$ cat config.mk
export PLATFORM = ihp-sg13g2
export DESIGN_NAME = spi_master
export DESIGN_NICKNAME = d
export VERILOG_FILES = /design/src/rtl/spi_pkg.sv /design/src/rtl/spi_clk_gen.sv /design/src/rtl/spi_master.sv
export SDC_FILE = /design/constraint.sdc
export NUM_CORES = 1
export LEC_CHECK = 0
export ABC_AREA = 1
export BUFFER_PORTS_ARGS = -buffer_cell sg13g2_buf_1
export CORE_UTILIZATION = 57
export DETAILED_ROUTE_END_ITERATION = 8
export PLACE_DENSITY = 0.81
export SLEW_MARGIN = 25
export SYNTH_ARGS = -nofsm -noshare
export SYNTH_HDL_FRONTEND = slang
export SYNTH_SLANG_ARGS = --single-unit
$ cat constraint.sdc
create_clock -name CLK -period 1.25 [get_ports CLK]
set_input_delay 0.0625 -clock CLK [delete_from_list [all_inputs] [get_ports CLK]]
set_output_delay 0.0625 -clock CLK [all_outputs]
set_load 0.01 [all_outputs]
$ cat src/rtl/spi_pkg.sv
// Shared definitions for the SPI master, its clock generator and the slave model.
// Bit order is selected by SPI_LSB_FIRST_EN (default: MSB first).
package spi_pkg;
  localparam int SPI_DATA_W = 8;

  typedef enum logic [1:0] {
    IDLE  = 2'd0,
    SETUP = 2'd1,
    SHIFT = 2'd2,
    DONE  = 2'd3
  } spi_state_t;

  localparam logic SCK_IDLE    = 1'b0;
  localparam logic CS_INACTIVE = 1'b1;
endpackage

$ cat src/rtl/spi_clk_gen.sv
// SCK half-period timer: tick every CLK_DIV cycles while running, rise/fall strobes in SHIFT.
// half_cnt counts completed SHIFT half-periods; even values are low phases.
module spi_clk_gen
  import spi_pkg::*;
#(
  parameter int DATA_W  = SPI_DATA_W,
  parameter int CLK_DIV = 1,
  localparam int DIV_W  = (CLK_DIV > 1) ? $clog2(CLK_DIV) : 1,
  localparam int HALF_W = $clog2(2 * DATA_W + 1)
) (
  input  logic              clk,
  input  logic              rst,
  input  logic              run,
  input  logic              shift,
  output logic              tick,
  output logic              sck_rise,
  output logic              sck_fall,
  output logic [HALF_W-1:0] half_cnt
);
  logic [DIV_W-1:0] div_cnt;

  assign tick     = run && (div_cnt == DIV_W'(CLK_DIV - 1));
  assign sck_rise = shift && tick && !half_cnt[0];
  assign sck_fall = shift && tick && half_cnt[0];

  always_ff @(posedge clk) begin
    if (rst || !run || tick) div_cnt <= '0;
    else                     div_cnt <= div_cnt + 1'b1;
  end

  always_ff @(posedge clk) begin
    if (rst || !shift) half_cnt <= '0;
    else if (tick)     half_cnt <= half_cnt + 1'b1;
  end
endmodule

$ cat src/rtl/spi_master.sv
// Single-transfer SPI mode-0 master; START accepted only in IDLE, BUSY covers SETUP..DONE.
// SPI_LSB_FIRST_EN selects LSB-first shifting; timing is identical either way.
module spi_master
  import spi_pkg::*;
#(
  parameter int DATA_W  = SPI_DATA_W,
  parameter int CLK_DIV = 1
) (
  input  logic              CLK,
  input  logic              RST,
  input  logic              START,
  output logic              BUSY,
  input  logic [DATA_W-1:0] DOUT,
  output logic [DATA_W-1:0] DIN,
  output logic              SCK,
  output logic              CS,
  output logic              MOSI,
  input  logic              MISO
);
  localparam int HALF_W = $clog2(2 * DATA_W + 1);
`ifdef SPI_LSB_FIRST_EN
  localparam int FIRST_BIT = 0;
`else
  localparam int FIRST_BIT = DATA_W - 1;
`endif

  spi_state_t        state_q, state_d;
  logic [DATA_W-1:0] tx_q, tx_d, rx_q, rx_d, din_q, din_d;
  logic              sck_q, sck_d, cs_q, cs_d, mosi_q, mosi_d, busy_q, busy_d;
  logic              tick, sck_rise, sck_fall;
  logic [HALF_W-1:0] half_cnt;
  logic              last_fall;

  spi_clk_gen #(.DATA_W(DATA_W), .CLK_DIV(CLK_DIV)) u_clk_gen (
    .clk      (CLK),
    .rst      (RST),
    .run      (state_q != IDLE),
    .shift    (state_q == SHIFT),
    .tick     (tick),
    .sck_rise (sck_rise),
    .sck_fall (sck_fall),
    .half_cnt (half_cnt)
  );

  assign last_fall = sck_fall && (half_cnt == HALF_W'(2 * DATA_W - 1));

  always_comb begin
    state_d = state_q;
    tx_d    = tx_q;
    rx_d    = rx_q;
    din_d   = din_q;
    sck_d   = sck_q;
    cs_d    = cs_q;
    mosi_d  = mosi_q;
    busy_d  = busy_q;
    case (state_q)
      IDLE: begin
        if (START) begin
          tx_d    = DOUT;
          rx_d    = '0;
          cs_d    = ~CS_INACTIVE;
          busy_d  = 1'b1;
          mosi_d  = DOUT[FIRST_BIT];
          state_d = SETUP;
        end
      end
      SETUP: if (tick) state_d = SHIFT;
      SHIFT: begin
        if (sck_rise) sck_d = ~SCK_IDLE;
        if (sck_fall) begin
          sck_d = SCK_IDLE;
`ifdef SPI_LSB_FIRST_EN
          rx_d = {MISO, rx_q[DATA_W-1:1]};
          tx_d = {1'b0, tx_q[DATA_W-1:1]};
`else
          rx_d = {rx_q[DATA_W-2:0], MISO};
          tx_d = {tx_q[DATA_W-2:0], 1'b0};
`endif
          mosi_d = tx_d[FIRST_BIT];
          if (last_fall) state_d = DONE;
        end
      end
      DONE: begin
        // CS is held low for one more half-period after the last falling edge.
        if (tick) begin
          din_d   = rx_q;
          cs_d    = CS_INACTIVE;
          busy_d  = 1'b0;
          mosi_d  = 1'b0;
          state_d = IDLE;
        end
      end
      default: state_d = IDLE;
    endcase
  end

  always_ff @(posedge CLK) begin
    if (RST) begin
      state_q <= IDLE;
      tx_q    <= '0;
      rx_q    <= '0;
      din_q   <= '0;
      sck_q   <= SCK_IDLE;
      cs_q    <= CS_INACTIVE;
      mosi_q  <= 1'b0;
      busy_q  <= 1'b0;
    end else begin
      state_q <= state_d;
      tx_q    <= tx_d;
      rx_q    <= rx_d;
      din_q   <= din_d;
      sck_q   <= sck_d;
      cs_q    <= cs_d;
      mosi_q  <= mosi_d;
      busy_q  <= busy_d;
    end
  end

  assign BUSY = busy_q;
  assign DIN  = din_q;
  assign SCK  = sck_q;
  assign CS   = cs_q;
  assign MOSI = mosi_q;
endmodule

# After elaboration in Yosys (flattened, before gate mapping)
# Index checks and enable logic that the tools add are counted.
# Widths: inputs -> output; s select.
[op_classes]
n_reduce_logical = 23
add_sub_neg = 2
n_mux = 23
bitwise = 1
n_eq_ne = 9
[op_table]
columns = ["operator", "count"]
rows = [
  ["$mux 8", 2],
  ["$pmux 8 s2", 1],
  ["$mux 7", 2],
  ["$pmux 7 s2", 1],
  ["$mux 2", 5],
  ["$mux 1", 8],
  ["$pmux 2 s4", 1],
  ["$reduce_bool 2->1", 4],
  ["$ne 2x2->1 const B", 3],
  ["$reduce_and 3->1", 2],
  ["$add 5x1->5 const B", 1],
  ["$eq 5x4->1 const B", 1],
  ["$logic_and 1x1->1", 5],
  ["$reduce_and 5->1", 1],
  ["$eq 2x2->1 const B", 2],
  ["$ne 2x1->1 const B", 2],
  ["$pmux 1 s2", 2],
  ["$reduce_and 2->1", 2],
  ["$reduce_and 4->1", 1],
  ["$logic_not 1->1", 3],
  ["$logic_or 1x1->1", 3],
  ["$pmux 1 s3", 1],
  ["$reduce_bool 3->1", 1],
  ["$eq 2x1->1 const B", 1],
  ["other kinds (3)", 3],
]
[word_totals]
out_inout_bits = 12
in_bits = 12
regBits = 35

# Longest topological paths before layout
# Gate-level depths: netlist of the first run.
[logic_depth]
depth_word = 8
ltp_mapped = 8

# By module
# Synthesis of the first run repeated with hierarchy kept, for this count alone.
[unflattened]
cells_unflattened = 196
area_unflattened_um2 = 3167.9
[modules_own_cells]
columns = ["module", "cells_each", "area_per_inst_um2", "instances", "seq_area_each_um2"]
rows = [
  ["spi_master", 162, 2638.1, 1, 1420.7],
  ["spi_clk_gen", 34, 529.8, 1, 293.9],
]

# Worst setup path before layout of the first run
# OpenSTA, ideal clock, no wires.
[synth_path]
path_kind = "flip-flop to flip-flop"
from = "register state_q[0]"
to = "register tx_q[6]"
path_buffers = 1
setup_slack_ns = 0.348
path_stages_with_launch = 8
required_ns = 1.128
setup_time_ns = 0.122
t_arrival_ns = 0.780
cell_sequence = "dfrbpq_1 > nor2_2 > o21ai_1 > nand2_2 > buf_8 > nor2_2 > a21oi_1 > nor2_1"
[synth_between]
elab_chain_len = 6
word_cells_on_any_way = 11
[synth_rtl]
columns = ["element", "line", "text"]
rows = [
  ["start, declared", "spi_master.sv:27", "spi_state_t state_q, state_d;"],
  ["start signal, assigned", "spi_master.sv:108", "state_q <= state_d;"],
  ["$reduce_bool 2->1", "spi_master.sv:37", ".run (state_q != IDLE),"],
  ["$logic_and 1x1->1", "spi_clk_gen.sv:22", "assign tick = run && (div_cnt == DIV_W'(CLK_DIV - 1));"],
  ["$logic_and 1x1->1 (2 in series)", "spi_clk_gen.sv:24", "assign sck_fall = shift && tick && half_cnt[0];"],
  ["$ne 2x2->1 (no line)", "-", ""],
  ["$reduce_and 3->1 (no line)", "-", ""],
  ["end signal, assigned", "spi_master.sv:109", "tx_q <= tx_d;"],
  ["end, declared", "spi_master.sv:28", "logic [DATA_W-1:0] tx_q, tx_d, rx_q, rx_d, din_q, din_d;"],
]
# Parallel ways exist; a longest one is shown, timed or not.
# A chain may end at the register's enable or synchronous reset.

# Worst setup path in the final report of the first run
[layout_path]
from = "register state_q[0]"
to = "register tx_q[0]"
# The elaborated chain is that of the path after synthesis.

==> reports/metrics.csv, run 1 <==
metric;value;unit
status;complete, no violations;
drc;0;
setup_viol;0;
crit_path_end_kind;register;
h-tree-depth;3;
wl_per_cell;17.4;um
muxShareOfSynthArea;0;
yosys_warnings;1;
cts_setup_buffers;0;
pwr-share-comb;0.235;
synth_commonest_cells;dfrbpq_1, a21oi_1, inv_1;
diodes;0;
dpl.hpwl;3710;um
ys_ff_latch;35;
power_leakage;117;nW
tns;0;ns
synth_comb_area_leader;simple AND/OR/NAND/NOR gates;
tritoncts;built;
clkLatencyLatePin;0.22;ns
p_clk_frac;0.160;
clock_skew;0.00521;ns
seqPwrFrac;0.605;
netSwitchingFraction;0.261;
synth_area;3110;sq um
max-cap-violations;0;
crit_chain;nor2_2 -> o21ai_1 -> nand2_2 -> buf_2 -> inv_1 -> nor2_1 -> nor3_1;
cp_data_arrival_time;1.18;ns
vias;1379;
final_nets;278;
root_buffer;buf_4;
routed_wl;4690;um
worstHoldPathType;input pin to register;
cts_buffers;9;
clkTransAtPathRegs;0.04;ns
power;3.30;mW
cp_max_fo;8;
ys.flop_type;dfrbpq_1;
synth_cell_types;20;
drt-initial-drc-count;96;
relSlewSlack;0.922;
die_width;109;um
period_minus_slack;1.09;ns
cts_hold_buffers;0;
detail-route-antenna-nets;0;
switchingPower;863;uW
cts_buffer_depth;2;
yosys.area_share.simple;0.201;
fanout_violations;0;
routed_via_density;5.13;
worst_slew_pin_slew;0.197;ns
grt_pass1_vias;1369;
rsz0062_at_grt;no;
cp_num_buf_inv;2;
syn-instance-count;195;
cp-start-kind;register;
power_density;904;nW/um^2
tap_cells;0;
grt_overflow;0;
cp_slowest_cell;dfrbpq_1;
max_freq;916;MHz
dr.pass1.iters;4;
io_buffers;23;
criticalPathCategory;register to register;
crit_required;1.33;ns
finalHoldViolCount;0;
gp_congestion;0.470;
cts.sinks;35;
grt_pass1_wl;7930;um
synth_top_area_cell;dfrbpq_1;
period_share;0.874;
irDropWorstVdd;5.15;mV
grt_max_degree;9;
drv_slew;0;
cts_resized;0;
core_area;5270;sq um
fp.dieArea;11900;sq um
yosysTopAreaCellShare;0.551;
synth_compound_area_frac;0.153;
p_int;2.44;mW
synth-xor-area-share;0;
ys_seq_area_frac;0.551;
syn2layout_area_growth;17.5;%
critPathMaxStageDelay;0.27;ns
die_h;109;um
drive_gt1_frac;0.108;
ys_top_cells_by_area;dfrbpq_1, a21oi_1, nand2_1, nor2_1, inv_1;
initial_core_util;0.590;
avgSynthCellArea;16.0;sq um
fp-row-count;19;
grt_use_total;0.0609;
synth_most_common_cell;dfrbpq_1;
antenna_found_initial;0;
io_pins;24;
cp_top_family;simple AND/OR/NAND/NOR gates;
## state kept, by name, indices dropped and copies added (netlist names), 2 cells and up
signal,count
u_clk_gen.half_cnt,5
DIN,8
state_q,2
tx_q,7
rx_q,8
## final timing paths
check / cells past startpoint / to / slack (ns) / from
setup / recovery: 7 / tx_q[0] / 0.16 / state_q[0]
setup reg to reg: 7 / tx_q[0] / 0.16 / state_q[0]
hold / removal: 3 / tx_q[0] / 0.03 / DOUT[0]
hold reg to reg: 2 / DIN[2] / 0.29 / DIN[2]
## area by class of cell
cell class | count | area [sq um]
Sequential cell | 35 | 1710
Fill cell | 261 | 1620
Multi-Input combinational cell | 122 | 1100
Tie cell | 36 | 261
Timing Repair Buffer | 33 | 243
Inverter | 29 | 180
Clock buffer | 9 | 131
Clock inverter | 5 | 27.2
## cells in the final DEF, fill, tap and decap left out, types with 2 or more instances in the layout
| master | instances |
|---|---|
| dfrbpq_1 | 35 |
| tiehi | 35 |
| a21oi_1 | 31 |
| buf_1 | 31 |
| inv_1 | 30 |
| nand2_1 | 19 |
| nor2_1 | 19 |
| o21ai_1 | 13 |
| buf_4 | 9 |
| nor2_2 | 7 |
| a22oi_1 | 7 |
| nor2b_1 | 7 |
| nand3_1 | 6 |
| nor3_1 | 5 |
| inv_4 | 4 |
| nor3_2 | 4 |
| nand2_2 | 3 |
| buf_2 | 2 |
## kinds of logic after synthesis
kind of cell | count (synthesis)
flops | 35
compound gates | 51
other cells | 2
buf+inv | 36
simple gates | 71
## layer usage
metal,vias up,track usage,wire (um)
Metal2,565,0.168,2520
Metal3,38,0.0870,1930
Metal5,-,0,16
Metal4,3,0,221
Metal1,773,-,-
## worst min-delay path, cell delays in order
cell and delay (ns):
buf_1 0.05, a21oi_1 0.06, nor3_1 0.03
## power groups by stage
stage	combinational (mW)	clock, mW	sequential (mW)
2_1_floorplan	0.658	0	2.00
3_3_place_gp	0.754	0	2.01
3_5_place_dp	0.771	0	2.02
4_1_cts	0.777	0.550	2.00
5_1_grt	0.885	0.593	2.03
6_report	0.776	0.528	2.00
## per-stage QoR
stage	hold slack [ns]	util	instances	cell area (sq um)	worst slack (ns)
5_1_grt	0.0125	0.693	269	3660	0.0197
2_1_floorplan	0.121	-	229	3360	0.348
3_3_place_gp	0.254	0.663	255	3500	0.235
6_report	0.0312	0.693	269	3660	0.158
3_5_place_dp	0.255	0.663	255	3500	0.194
4_1_cts	0.0171	0.693	269	3660	0.174
(Power assumes the default switching activity.)
==> run 2, diff against run 1 <==
- ABC_AREA: 1 -> 0
==> run 2 against run 1 <==
  * Total power down 31%
  * Setup slack better by 0.053 ns
  * Sequential power down 22%
  * Die area up 0.16%
  * Routed wire length down 4.5%
  * Design area down 1.4%
  * Combinational power down 79%
  * Synthesized cell count down 9.7%
  * Largest cell class unchanged
  * Largest power group unchanged
  * Highest routed layer is now Metal4
==> reports/metrics.csv, run 2 <==
metric;value;unit;change
fillers;251;;was 261
detail-route-antenna-nets;0;;unchanged
cts_buffer_depth;2;;unchanged
ys_ff_latch;35;;unchanged
h-tree-depth;3;;unchanged
gp_congestion;0.473;;was 0.470
drt-initial-drc-count;38;;was 96
crit_path_end;tx_q[3];;was tx_q[0]
fin_cells;250;;was 269
seq_area;1710;sq um;unchanged
dp_cells;236;;was 255
fanout_violations;0;;unchanged
cp_top_family;simple AND/OR/NAND/NOR gates;;unchanged
cp_max_fo;8;;unchanged
r2r_cells;4;;was 7
status;complete, no violations;;unchanged
drive_gt1_frac;0.0520;;was 0.108
crit_chain;nand2b_1 -> mux2_1 -> nand2_1 -> a21oi_1;;was nor2_2 -> o21ai_1 -> nand2_2 -> buf_2 -> inv_1 -> nor2_1 -> nor3_1
drc;0;;unchanged
clock_skew;0.00505;ns;was 0.00521 ns
dpl.hpwl;3420;um;was 3710 um
final_cell_mix;buf_1, dfrbpq_1, tiehi, a21oi_1, nand2_1;;was dfrbpq_1, tiehi, a21oi_1, buf_1, inv_1
r2r-end;tx_q[3];;was tx_q[0]
synth_area;3120;sq um;was 3110 sq um
grt_max_degree;9;;unchanged
yosysTopAreaCellShare;0.550;;was 0.551
die_width;109;um;about the same
synth_top_area_cell;dfrbpq_1;;unchanged
final_cell_area;3610;sq um;was 3660 sq um
dr.pass1.iters;4;;unchanged
cts_buffers;9;;unchanged
vias;1288;;was 1379
final_nets;259;;was 278
crit_cells;4;;was 7
antenna_found_initial;0;;unchanged
cp_num_buf_inv;0;;was 2
irDropWorstVdd;5.87;mV;was 5.15 mV
worstHoldPathType;input pin to register;;unchanged
clkTransAtPathRegs;0.04;ns;about the same
die_h;109;um;about the same
cts.sinks;35;;unchanged
fp-row-count;19;;unchanged
tap_cells;0;;unchanged
setup_viol;0;;unchanged
power_density;631;nW/um^2;was 904 nW/um^2
io_pins;24;;unchanged
core_area;5270;sq um;unchanged
worst_slew_pin_slew;0.316;ns;was 0.197 ns
place_area;3450;sq um;was 3500 sq um
cts_resized;0;;unchanged
power_leakage;120;nW;was 117 nW
max_freq;962;MHz;was 916 MHz
tns;0;ns;unchanged
criticalPathCategory;register to register;;unchanged
relSlewSlack;0.874;;was 0.922
cp_slowest_cell;nand2b_1;;was dfrbpq_1
ys_top_cells_by_area;dfrbpq_1, a21oi_1, nand2_1, nand2b_1, buf_8;;was dfrbpq_1, a21oi_1, nand2_1, nor2_1, inv_1
clkLatencyLatePin;0.22;ns;about the same
tritoncts;built;;unchanged
diodes;0;;unchanged
holdPathStages;2;;was 3
grt_overflow;0;;unchanged
period_minus_slack;1.04;ns;was 1.09 ns
cts_hold_buffers;0;;unchanged
syn-instance-count;176;;was 195
grt_pass1_wl;7810;um;was 7930 um
yosys_warnings;1;;unchanged
grt_pass1_vias;1376;;was 1369
layout_commonest_cell;buf_1;;
ys_seq_area_frac;0.550;;was 0.551
io_buffers;23;;unchanged
wl_per_cell;17.9;um;was 17.4 um
crit_required;1.34;ns;was 1.33 ns
routed_via_density;5.15;;was 5.13
ys.flop_type;dfrbpq_1;;unchanged
crit_start;state_q[1];;was state_q[0]
grt_use_total;0.0589;;was 0.0609
drv_slew;0;;unchanged
cts_setup_buffers;0;;unchanged
crit_path_end_kind;register;;unchanged
max-cap-violations;0;;unchanged
route.metal4.wl;61;um;was 221 um
wl_metal2;2510;um;was 2520 um
syn2layout_area_growth;15.6;%;was 17.5%
avgSynthCellArea;17.7;sq um;was 16.0 sq um
rsz0062_at_grt;no;;unchanged
critPathMaxStageDelay;0.31;ns;was 0.27 ns
root_buffer;buf_4;;unchanged
rr_startpoint;state_q[1];;was state_q[0]
wl_metal3;1910;um;was 1930 um
routed_wl;4480;um;was 4690 um
multi_input_area;1190;sq um;was 1100 sq um
r2r_slack;0.21;ns;was 0.16 ns
synth_most_common_cell;dfrbpq_1;;unchanged
period_share;0.832;;was 0.874
synth_commonest_cells;dfrbpq_1, a21oi_1, nand2_1;;was dfrbpq_1, a21oi_1, inv_1
cp-start-kind;register;;unchanged
initial_core_util;0.591;;was 0.590
finalHoldViolCount;0;;unchanged
cp_data_arrival_time;1.13;ns;was 1.18 ns
synth_cell_types;29;;was 20
fp.dieArea;11900;sq um;about the same
[run 2: per-layer routing]
layer   vias up  track usage  share of wire
Metal2      552        0.155           0.56
Metal5        -            0              0
Metal1      720            -              -
Metal3       16       0.0879           0.43
Metal4        0      0.00243          0.014
[run 2: worst min path at each step]
stage          startpoint  slack [ns]   to
3_3_place_gp          RST        0.24  SCK
2_1_floorplan         RST        0.17   CS
3_5_place_dp          RST        0.24  SCK
4_1_cts               RST       0.005  SCK
6_report              RST        0.01  SCK
5_1_grt               RST       0.005  SCK
[run 2: cells by family (layout without fill, tap and decap cells)]
family	Yosys count	in the layout	share of synthesized area
simple gates	79	79	0.216
mux	6	6	0.0349
compound gates	35	35	0.106
buf+inv	14	54	0.0652
flops	35	35	0.550
other cells	2	36	0.00465
xor+xnor	5	5	0.0233
[run 2: stage by stage]
stage               power (mW)  hold WS, ns  worst slack (ns)   util
CTS                       2.29      0.00518             0.200  0.684
finish                    2.28       0.0122             0.211  0.684
floorplan                 1.74        0.167             0.374      -
global route              2.36      0.00523            0.0492  0.684
detailed placement        1.75        0.244             0.218  0.654
global placement          1.75        0.239             0.239  0.654
[run 2: power breakdown]
| group | internal [mW] | switching, mW |
|---|---|---|
| Clock | 0.275 | 0.263 |
| Combinational | 0.0751 | 0.0910 |
| Sequential | 1.55 | 0.0162 |
| Total | 1.91 | 0.370 |
[run 2: worst reg2reg max path, stage by stage, from the launching register on]
cell      delay, ns
dfrbpq_1       0.25
nand2b_1       0.31
mux2_1         0.21
nand2_1        0.05
a21oi_1        0.09
[run 2: layout make-up]
type / count / area share
inverter: 3 / 0.00453
clock inverter: 5 / 0.00755
clock buffer: 9 / 0.0362
tie: 36 / 0.0725
multi-input combinational: 125 / 0.329
sequential: 35 / 0.476
timing repair buffer: 37 / 0.0745
==> run 3, diff against run 2 <==
- clock period: 1.25 -> 1 ns (I/O delays scaled with it)
==> run 3 against run 2 <==
  * Cell count is 2.0% higher
  * Critical path depth is 1 higher
  * Setup slack worse by 0.15 ns
  * Clock-buffer cell count unchanged
  * Clock power grew 23%
  * Highest routed layer unchanged
  * Via count increased by 1.6%
  * Hold slack better by 0.0037 ns
  * Die area unchanged
  * Total power up 25%
  * Non-clock buffer count increased by 5
==> reports/metrics.csv, run 3 (synthesized netlist as in run 2, its figures left out) <==
metric;value;unit;change
r2r-end;rx_q[4];;was tx_q[3]
criticalPathCategory;register to register;;unchanged
clock_skew;0.00453;ns;was 0.00505 ns
detail-route-antenna-nets;0;;unchanged
final_nets;264;;was 259
place_area;3500;sq um;was 3450 sq um
power_density;773;nW/um^2;was 631 nW/um^2
power_leakage;113;nW;was 120 nW
cts_buffers;9;;unchanged
tap_cells;0;;unchanged
dpl_worst_slack;0.00656;ns;was 0.218 ns
dr.pass1.iters;4;;unchanged
vias;1309;;was 1288
syn2layout_area_growth;18.5;%;was 15.6%
max_freq;1060;MHz;was 962 MHz
die_width;109;um;unchanged
grt_pass1_vias;1314;;was 1376
final_cell_mix;tiehi, dfrbpq_1, buf_1, a21oi_1, nand2_1;;was buf_1, dfrbpq_1, tiehi, a21oi_1, nand2_1
drt-initial-drc-count;51;;was 38
max-cap-violations;0;;unchanged
diodes;0;;unchanged
route.metal4.wl;48;um;was 61 um
tritoncts;built;;unchanged
layout_setup_ws;0.0590;ns;was 0.211 ns
finalHoldViolCount;0;;unchanged
die_h;109;um;unchanged
crit_path_end_kind;register;;unchanged
period_minus_slack;0.941;ns;was 1.04 ns
io_buffers;23;;unchanged
grt_overflow;0;;unchanged
root_buffer;buf_4;;unchanged
cp_max_fo;8;;unchanged
rr_startpoint;state_q[1];;unchanged
crit_required;1.09;ns;was 1.34 ns
cp-start-kind;register;;unchanged
grt_use_total;0.0556;;was 0.0589
grt_max_degree;9;;unchanged
worstHoldPathType;input pin to register;;unchanged
wl_metal3;1980;um;was 1910 um
gp_congestion;0.471;;was 0.473
cts.sinks;35;;unchanged
status;complete, no violations;;unchanged
worst_slew_pin_slew;0.173;ns;was 0.316 ns
core_area;5270;sq um;unchanged
io_pins;24;;unchanged
clkTransAtPathRegs;0.04;ns;about the same
fp.dieArea;11900;sq um;unchanged
antenna_found_initial;0;;unchanged
cts_buffer_depth;2;;unchanged
period_share;0.941;;was 0.832
r2r_slack;0.06;ns;was 0.21 ns
crit_path_end;rx_q[4];;was tx_q[3]
fp-row-count;19;;unchanged
drv_slew;0;;unchanged
clkLatencyLatePin;0.21;ns;was 0.22 ns
cp_data_arrival_time;1.03;ns;was 1.13 ns
holdWs;0.0159;ns;was 0.0122 ns
routed_via_density;5.13;;was 5.15
drc;0;;unchanged
crit_start;state_q[1];;unchanged
wl_metal2;2550;um;was 2510 um
r2r_cells;5;;was 4
routed_wl;4580;um;was 4480 um
grt_pass1_wl;7390;um;was 7810 um
final_cell_area;3700;sq um;was 3610 sq um
h-tree-depth;3;;unchanged
wl_per_cell;18.0;um;was 17.9 um
rsz0062_at_grt;yes;;was no
dpl.hpwl;3450;um;was 3420 um
initial_core_util;0.591;;unchanged
irDropWorstVdd;3.79;mV;was 5.87 mV
layout_commonest_cell;tiehi;;was buf_1
setup_viol;0;;unchanged
fanout_violations;0;;unchanged
relSlewSlack;0.931;;was 0.874
drive_gt1_frac;0.0980;;was 0.0520
-- run 3: through the flow --
| stage | power [mW] | std cells | setup TNS (ns) | util |
|---|---|---|---|---|
| final | 2.86 | 255 | 0 | 0.701 |
| after global routing | 2.96 | 255 | -0.0418 | 0.701 |
| after floorplan | 2.17 | 210 | 0 | - |
| after CTS | 2.86 | 255 | 0 | 0.693 |
| after detailed placement | 2.20 | 241 | 0 | 0.663 |
| after global placement | 2.19 | 241 | 0 | 0.663 |
-- run 3: power by group --
part / total [mW] / internal [mW] / switching (mW)
Clock: 0.661 / 0.344 / 0.317
Sequential: 1.97 / 1.94 / 0.0229
Combinational: 0.226 / 0.109 / 0.118
-- run 3: metal layers --
layer	part of all wire	global-route usage	vias up
Metal5	0	0	-
Metal4	0.010	0	0
Metal3	0.43	0.0882	12
Metal2	0.56	0.141	564
Metal1	-	-	733
-- run 3: critical path: stages (launching register included) --
cell and delay, ns:
dfrbpq_2 0.21, nand2b_1 0.13, a21oi_2 0.14, buf_2 0.15
nand3_1 0.10, a21oi_1 0.08
-- run 3: cell type report --
class	count	area, sq um
Clock buffer	9	131
Clock inverter	5	27.2
Fill cell	261	1580
Inverter	3	16.3
Multi-Input combinational cell	125	1200
Sequential cell	35	1720
Tie cell	36	261
Timing Repair Buffer	42	339
-- run 3: how the worst min path moves through the flow --
stage / startpoint / to / slack, ns / cells after the start
after floorplan: RST / CS / 0.15 / 2
after global placement: DOUT[0] / tx_q[0] / 0.23 / 3
after detailed placement: DOUT[0] / tx_q[0] / 0.24 / 3
after CTS: RST / CS / 0.008 / 3
after global routing: DOUT[0] / tx_q[0] / 0.007 / 3
final: RST / CS / 0.02 / 3
-- run 3: repair_timing --
| item | 4_1_cts | 5_1_grt |
|---|---|---|
| setup endpoints to repair | 2 | 21 |
| pin swaps | 0 | 1 |
| setup buffers | 0 | 0 |
| hold buffers | 0 | 0 |
| resized for setup | 1 | 9 |
